--- config.mk ---
export PLATFORM = asap7
export DESIGN_NAME = cordic_rotation_iter
export DESIGN_NICKNAME = d
export VERILOG_FILES = /design/src/rtl/cordic_rotation_iter_pkg.sv /design/src/rtl/cordic_rotation_iter_atan_rom.sv /design/src/rtl/cordic_rotation_iter.sv
export SDC_FILE = /design/constraint.sdc
export NUM_CORES = 1
export LEC_CHECK = 0
export BUFFER_PORTS_ARGS = -buffer_cell BUFx4_ASAP7_75t_R
export CORE_MARGIN = 1.5
export CORE_UTILIZATION = 27
export CORNER = BC
export DETAILED_ROUTE_END_ITERATION = 6
export PLACE_DENSITY_LB_ADDON = 0.05
export SLEW_MARGIN = 20
export SYNTH_ARGS = -nofsm -noshare
export SYNTH_HDL_FRONTEND = slang
export SYNTH_SLANG_ARGS = --single-unit
--- constraint.sdc ---
# times in ps, capacitances in fF
create_clock -name clk -period 500 [get_ports clk]
set_input_delay 25 -clock clk [delete_from_list [all_inputs] [get_ports clk]]
set_output_delay 25 -clock clk [all_outputs]
set_load 10 [all_outputs]
--- src/rtl/cordic_rotation_iter_pkg.sv ---
// Shared constants and FSM encoding for the folded rotation-mode CORDIC engine.
// Angles are signed binary fractions of pi: 0x8000 = -pi, 0x4000 = +pi/2.
package cordic_rotation_iter_pkg;

    localparam int PHASE_WIDTH     = 16;
    localparam int ITERATION_WIDTH = 4;

    localparam logic signed [PHASE_WIDTH-1:0] PHASE_HALF_PI     = 16'sh4000;
    localparam logic signed [PHASE_WIDTH-1:0] PHASE_NEG_HALF_PI = 16'shC000;

    typedef enum logic [1:0] {
        ST_IDLE = 2'd0,
        ST_PRE  = 2'd1,
        ST_ITER = 2'd2,
        ST_DONE = 2'd3
    } state_t;

endpackage

--- src/rtl/cordic_rotation_iter_atan_rom.sv ---
// Combinational arctangent table: entry i = round(atan(2^-i) / pi * 32768).
// Shared with the vectoring-mode pipeline so both use identical micro-angles.
module cordic_atan_rom
    import cordic_rotation_iter_pkg::*;
(
    input  logic        [ITERATION_WIDTH-1:0] idx,
    output logic signed [PHASE_WIDTH-1:0]     atan
);

    always_comb begin
        atan = '0;
        case (idx)
            4'd0:  atan = 16'sd8192;
            4'd1:  atan = 16'sd4836;
            4'd2:  atan = 16'sd2555;
            4'd3:  atan = 16'sd1297;
            4'd4:  atan = 16'sd651;
            4'd5:  atan = 16'sd326;
            4'd6:  atan = 16'sd163;
            4'd7:  atan = 16'sd81;
            4'd8:  atan = 16'sd41;
            4'd9:  atan = 16'sd20;
            4'd10: atan = 16'sd10;
            4'd11: atan = 16'sd5;
            4'd12: atan = 16'sd3;
            4'd13: atan = 16'sd1;
            4'd14: atan = 16'sd1;
            4'd15: atan = 16'sd0;
            default: atan = '0;
        endcase
    end

endmodule

--- src/rtl/cordic_rotation_iter.sv ---
// Folded rotation-mode CORDIC: one shared add/sub datapath runs ITERATIONS
// micro-rotations per transaction. Outputs carry the uncompensated gain K ~ 1.6468.
module cordic_rotation_iter
    import cordic_rotation_iter_pkg::*;
#(
    parameter int WORD_WIDTH = 16,
    parameter int ITERATIONS = 12
) (
    input  logic                          clk,
    input  logic                          rst,
    input  logic                          in_valid,
    output logic                          in_ready,
    input  logic signed [WORD_WIDTH-1:0]  x_in,
    input  logic signed [WORD_WIDTH-1:0]  y_in,
    input  logic signed [PHASE_WIDTH-1:0] z_in,
    output logic                          out_valid,
    input  logic                          out_ready,
    output logic signed [WORD_WIDTH+1:0]  x_out,
    output logic signed [WORD_WIDTH+1:0]  y_out,
    output logic signed [PHASE_WIDTH-1:0] z_out
);

    localparam int XW = WORD_WIDTH + 2;
    localparam logic [ITERATION_WIDTH-1:0] LAST_ITER = ITERATION_WIDTH'(ITERATIONS - 1);

    state_t                       state;
    logic [ITERATION_WIDTH-1:0]   i_r;
    logic signed [XW-1:0]         x_r, y_r;
    logic signed [PHASE_WIDTH-1:0] z_r;

    logic signed [PHASE_WIDTH-1:0] atan_i;
    logic signed [XW-1:0]          x_sh, y_sh, x_nx, y_nx;
    logic signed [PHASE_WIDTH-1:0] z_nx;
    logic                          d_pos;

    cordic_atan_rom u_rom (
        .idx  (i_r),
        .atan (atan_i)
    );

    // z == 0 rotates in the positive direction
    assign d_pos = ~z_r[PHASE_WIDTH-1];
    assign x_sh  = x_r >>> i_r;
    assign y_sh  = y_r >>> i_r;
    assign x_nx  = d_pos ? (x_r - y_sh)   : (x_r + y_sh);
    assign y_nx  = d_pos ? (y_r + x_sh)   : (y_r - x_sh);
    assign z_nx  = d_pos ? (z_r - atan_i) : (z_r + atan_i);

    always_ff @(posedge clk) begin
        if (rst) begin
            state     <= ST_IDLE;
            i_r       <= '0;
            x_r       <= '0;
            y_r       <= '0;
            z_r       <= '0;
            in_ready  <= 1'b1;
            out_valid <= 1'b0;
        end else begin
            case (state)
                ST_IDLE: begin
                    if (in_valid) begin
                        x_r      <= {{2{x_in[WORD_WIDTH-1]}}, x_in};
                        y_r      <= {{2{y_in[WORD_WIDTH-1]}}, y_in};
                        z_r      <= z_in;
                        in_ready <= 1'b0;
                        state    <= ST_PRE;
                    end
                end
                ST_PRE: begin
                    // fold angles beyond +/-pi/2 into the CORDIC convergence range
                    if (z_r > PHASE_HALF_PI) begin
                        x_r <= -y_r;
                        y_r <= x_r;
                        z_r <= z_r - PHASE_HALF_PI;
                    end else if (z_r < PHASE_NEG_HALF_PI) begin
                        x_r <= y_r;
                        y_r <= -x_r;
                        z_r <= z_r + PHASE_HALF_PI;
                    end
                    i_r   <= '0;
                    state <= ST_ITER;
                end
                ST_ITER: begin
                    x_r <= x_nx;
                    y_r <= y_nx;
                    z_r <= z_nx;
                    i_r <= i_r + 1'b1;
                    if (i_r == LAST_ITER) begin
                        out_valid <= 1'b1;
                        state     <= ST_DONE;
                    end
                end
                ST_DONE: begin
                    if (out_ready) begin
                        out_valid <= 1'b0;
                        in_ready  <= 1'b1;
                        state     <= ST_IDLE;
                    end
                end
                default: state <= ST_IDLE;
            endcase
        end
    end

    assign x_out = x_r;
    assign y_out = y_r;
    assign z_out = z_r;

endmodule

* After elaboration in Yosys (flattened, before gate mapping)
Memories as Yosys holds them, arrays and structs flattened. A register that Yosys moved wholly into a read port is not among the register bits.
Cells that the tools add are included.
** Word-level totals
- Register bits after elaboration :: 60
- ROM bits :: 224
- Bits of input ports :: 52
- Memories kept :: 1
** Memory list
- (no name shown) :: words 16, width 14, read ports 1, clocked after Yosys merged registers in 1, wr ports 0, RTL line cordic_rotation_iter_atan_rom.sv:12 : case (idx)
** Operators by class
- $add $sub $neg :: 11
- Magnitude comparators :: 2
- Eq/ne operators :: 8
- Shift-type cells :: 2
- Muxes and demuxes :: 28
- Reductions and logical operators :: 9
** Operators with widths (number)
- $mux W18 :: 8
- $pmux W18 S3 :: 2
- $mux W16 :: 4
- $pmux W16 S3 :: 1
- $add A18 B18 Y18 :: 2
- $neg A18 Y18 :: 2
- $sshr A18 B4 Y18 :: 2
- $sub A18 B18 Y18 :: 2
- $add A16 B16 Y16 :: 1
- $add A16 B16 Y16 const B :: 1
- $gt A16 B16 Y1 const B :: 1
- $lt A16 B15 Y1 const B :: 1
- $sub A16 B16 Y16 :: 1
- $sub A16 B16 Y16 const B :: 1
- $reduce_and A3 Y1 :: 4
- $mux W4 :: 2
- $pmux W2 S4 :: 1
- $pmux W4 S2 :: 1
- $mux W2 :: 3
- $ne A2 B2 Y1 const B :: 3
- $reduce_bool A2 Y1 :: 3
- $add A4 B1 Y4 const B :: 1
- $eq A2 B2 Y1 const B :: 2
- $eq A4 B4 Y1 const B :: 1
- 6 further kinds :: 10

* Longest topological paths before layout
- Word-level depth :: 4
- Depth in mapped cells :: 21
- Gate-level depth less buffers :: 20

* Cells and area by module
A second synthesis with hierarchy kept.
** Unflattened totals
- Cells, all modules :: 1507
- Area total of the unflattened synthesis :: 174.698 um^2
** By module, submodules not included
- cordic_rotation_iter :: instances 1, cells an instance 1463, area each 170.542 um^2, sequential area each 17.496 um^2
- cordic_atan_rom :: instances 1, cells an instance 44, area each 4.155 um^2, sequential area each 0.000 um^2

* Worst setup path after synthesis
Ideal clock, no wire load.
- Kind :: flip-flop to flip-flop
- Start point :: register z_r[15], in the netlist z_out[15]
- End point :: register x_r[14], in the netlist x_out[14]
- Library setup time :: 15.4 ps
- Data arrival time :: 485.5 ps
- Path slack :: -0.9 ps
- Cell stages (with the launch flop) :: 19
- Path buffers :: 4
- Clock period less this slack :: 500.9 ps
- Cells stage by stage :: DFFHQNx1 INVx1 BUFx2 BUFx2 BUFx2 BUFx2 AO21x1 XNOR2x2 FAx1 AND2x2 OR4x1 OA211x2 MAJx2 OR3x1 AND5x1 OA211x2 OA21x2 XOR2x2 AO32x1
** On the way
- Longest elaborated chain between the ends :: 3
** RTL lines
- from (decl) :: RTL line cordic_rotation_iter.sv:29 : logic signed [PHASE_WIDTH-1:0] z_r;
- from (signal assigned) :: RTL line cordic_rotation_iter.sv:64 : z_r <= z_in;
- from (signal assigned) :: RTL line cordic_rotation_iter.sv:74 : z_r <= z_r - PHASE_HALF_PI;
- from (signal assigned) :: RTL line cordic_rotation_iter.sv:78 : z_r <= z_r + PHASE_HALF_PI;
- $gt A16 B16 Y1 or $lt A16 B15 Y1 (tied branches) :: RTL line cordic_rotation_iter.sv:71, cordic_rotation_iter.sv:75
- $ne A3 B3 Y1 (no line) or $mux W18 (tied branches)
- $reduce_and A3 Y1 (no line) or $pmux W18 S3 (tied branches)
- to (signal assigned) :: RTL line cordic_rotation_iter.sv:72 : x_r <= -y_r;
- to (signal assigned) :: RTL line cordic_rotation_iter.sv:76 : x_r <= y_r;
- to (signal assigned) :: RTL line cordic_rotation_iter.sv:84 : x_r <= x_nx;
- to (decl) :: RTL line cordic_rotation_iter.sv:28 : logic signed [XW-1:0] x_r, y_r;
Several ways; a longest one is shown, not always the timed one.
A chain may end at the register's enable or synchronous reset.

* Final worst setup path
- Start point :: register i_r[0]
- End point :: register x_r[14], in the netlist x_out[14]
** On the way
- Longest elaborated chain between the ends :: 4
** RTL lines
- from (decl) :: RTL line cordic_rotation_iter.sv:27 : logic [ITERATION_WIDTH-1:0] i_r;
- from (signal assigned) :: RTL line cordic_rotation_iter.sv:87 : i_r <= i_r + 1'b1;
- $sshr A18 B4 Y18 * :: RTL line cordic_rotation_iter.sv:44 : assign y_sh = y_r >>> i_r;
- $sub A18 B18 Y18 or $add A18 B18 Y18 (tied branches) :: RTL line cordic_rotation_iter.sv:45 : assign x_nx = d_pos ? (x_r - y_sh) : (x_r + y_sh);
- $mux W18 * :: RTL line cordic_rotation_iter.sv:45
- $pmux W18 S3 * :: RTL line cordic_rotation_iter.sv:59 : case (state)
- to (signal assigned) :: RTL line cordic_rotation_iter.sv:62 : x_r <= {{2{x_in[WORD_WIDTH-1]}}, x_in};
- to (signal assigned) :: RTL line cordic_rotation_iter.sv:72
- to (signal assigned) :: RTL line cordic_rotation_iter.sv:76
Mark *: on every way between the ends. The rest lies on a longest branch, timed or not.

==> impl_metrics.ini <==
[routing]
drc_errors = 0
wl_m4_um = 345
viasPerCell = 8.408
first_pass_iters = 4
routedLengthm2_um = 2870
wirelength_um = 6401
wl_per_cell_um = 3.594
drt_iter0_markers = 417
vias = 14974
drtAntennaViolNets = 0
dr_wl_m3_um = 3048

[placed_design]
port_buffers = 105
post-place-cells = 1765
place_ws_ps = 22.30
hpwlAfterDp_um = 5010
routabilityCongestion = 0.5929
dpl-instance-area_sq_um = 187.6

[power_and_ir_drop]
p_seq_share_pct = 11.4
powerDensity_nw_per_um2 = 16200
p_switching_mw = 1.394
switching_share_pct = 45.13
clock_power_share_pct = 7.7
power.total_mw = 3.089
peakVddDrop_mv = 2.903
p_comb_share_pct = 81.0
internal-power_mw = 1.695
p_leak_nw = 134.1

[synthesis]
synth-async-reset-ratio_pct = 0
synth.distinct_cells = 47
synth_seq_cells = 74
synth_fa_ha_area_share_pct = 2.806
ys_seq_area_share_pct = 12.51
synth_area_per_cell_sq_um = 0.1171
synth_compound_area_share_pct = 36.53
synth_comb_area_leader = compound AO/OA/AOI/OAI gates
synth_ff_type = DFFHQNx1
ys_warn_count = 1
syn_area_sq_um = 172.5
syn-num-nets = 1532
yosys.area_share.simple_pct = 26.89
synth-xor-area-share_pct = 13.03
synth_cells = 1473

[run]
drv_cap = 0

[cells_and_area]
final_cells = 1781
nets = 1602
drive_gt1_share_pct = 48.97
fin_util_pct = 30.12
syn2layout_area_growth_pct = 10.54
num_antenna_cells = 0
fin_area_sq_um = 190.7

[setup_path]
critPathLaunchType = flop
critPathRequiredTime_ps = 538
worstSetupPathType = flop to flop
r2r-start = i_r[0]
crit_path_end_kind = flop
cp_cell_sequence = BUFx6f, OA211x2, OR3x1, NAND3x1, AO21x1, XNOR2x2, FAx1, AND2x2, OR4x1, OA211x2, MAJx2, OR3x1, AND5x1, OA211x2, OA21x2, XOR2x2, AO32x1
crit_slowest_cell = OA211x2
worstPathMaxFanout = 47
cp_common_cell = OA211x2
cp.arrival_ps = 535
crit_start = i_r[0]
critical_path.max_stage_delay_ps = 58
cp_num_cells = 17
cp_num_buf_inv = 1
crit_family = compound AO/OA/AOI/OAI gates
rr_worst_depth = 17

[timing]
clock.fmax_mhz = 2009
finalHoldViolations = 0
maxSlewViolCount = 0
fin_ws_ps = 2.254
tns_ps = 0
period_share_pct = 99.55
rsz0062_at_grt = no
relSlewSlack_pct = 48.72
fin_skew_ps = 4.008
tightestPinTransition_ps = 164.1
setup_viol = 0
fin_hold_ws_ps = 4.715
fin_crit_ps = 497.7

[cts]
cts-root-buf = BUFx8
clk_pin_slew_ps = 15
clock_sinks = 74
htree_levels = 3
post-cts-setup-buffers = 0
cts_resized = 0
clock_path_buffers = 2
cts_hold_buf = 0
cts_tree = built
clk_latency_ps = 47
cts_buffers = 9

[worst_hold_path]
whs_path_depth = 3
hold_start = out_ready
worst_hold_path_type = input pin to flop

[floorplan]
die_w_um = 28.28
start_util_pct = 27.25
core-area_sq_um = 633.2
die_area_sq_um = 799.6
row_count = 93
die_h_um = 28.28
ioPinCount = 106

[global_route]
grt_max_degree = 68
grt_pass1_vias = 13093
grt_pass1_wl_um = 8947
track_usage_pct = 9.384
grt-ovfl-total = 0

[run_status]
status = complete, no violations
-- path summary, 6_finish.rpt --
check	endpoint	slack (ps)
max	x_out[14]	2
min	state[0]	5
max reg2reg	x_out[14]	2
min reg2reg	out_valid	47
-- worst reg2reg max path, stage delays in order (launching register included) --
cell	delay, ps
DFFHQNx1	41
BUFx6f	23
OA211x2	83
OR3x1	31
NAND3x1	18
AO21x1	16
XNOR2x2	24
FAx1	18
AND2x2	19
OR4x1	25
OA211x2	28
MAJx2	24
OR3x1	21
AND5x1	25
OA211x2	33
OA21x2	21
XOR2x2	23
AO32x1	17
-- synth_stat cells (28+ instances only) --
master	number	area, sq um
AO21x1	110	9.623
AND2x2	87	7.611
OR4x1	28	2.858
OR3x1	84	7.348
DFFHQNx1	74	21.58
BUFx2	98	7.144
OA21x2	97	9.900
INVx1	92	4.024
NAND2x1	77	6.736
AND3x1	62	5.424
XNOR2x2	111	17.80
NOR2x1	46	4.024
OR2x2	46	4.024
AO221x1	50	7.290
OA211x2	108	12.60
-- per-layer routing --
layer  vias to the layer above  GRT usage [%]
M1                        5518              -
M2                        8733          23.18
M3                         617          18.63
M4                         104          1.985
M5                           2          1.628
M6                           0              0
M7                           -              0
-- cell type report --
class	count	area, sq um
fill	3179	442.5
multi-input combinational	1179	136.7
sequential	74	21.61
timing repair buffer	182	18.15
tap	233	6.794
inverter	97	4.316
clock buffer	10	2.012
clock inverter	6	1.079
-- logic make-up after synthesis --
family          count (synthesis)
simple gates                  494
flops                          74
compound gates                512
xor+xnor                      140
fa+ha+maj                      33
buf+inv                       220
-- power groups by stage --
stage	combinational [mW]	sequential [mW]	clock [mW]
after global placement	2.51	0.361	0
final	2.50	0.351	0.237
after CTS	2.51	0.352	0.239
after detailed placement	2.50	0.359	0
after floorplan	2.17	0.325	0
after global routing	2.60	0.355	0.246
-- placed cells by master, fill, tap and decap left out, types with 13 or more instances in the layout --
cell type / netlist / layout
AND2x2: 87 / 87
AND3x1: 62 / 62
AND4x1: 18 / 18
AO21x1: 110 / 110
AO221x1: 50 / 50
AO22x1: 13 / 13
AOI211x1: 22 / 22
AOI21x1: 19 / 19
BUFx3: 17 / 65
BUFx4: 0 / 105
DFFHQNx1: 74 / 72
INVx1: 92 / 92
MAJx2: 26 / 26
NAND2x1: 77 / 77
NOR2x1: 46 / 46
NOR3x1: 20 / 20
OA211x2: 108 / 108
OA21x2: 97 / 97
OA31x2: 17 / 17
OAI21x1: 26 / 26
OR2x2: 46 / 46
OR3x1: 84 / 84
OR4x1: 28 / 28
XNOR2x2: 111 / 111
XOR2x2: 27 / 27
-- state kept, by name, summed over array words and instances (netlist names) --
register,flops
in_ready,1
out_valid,1
x_out,18
z_out,16
i_r,4
u_rom.atan,14
y_out,18
state,2
(Power assumes the default switching activity.)
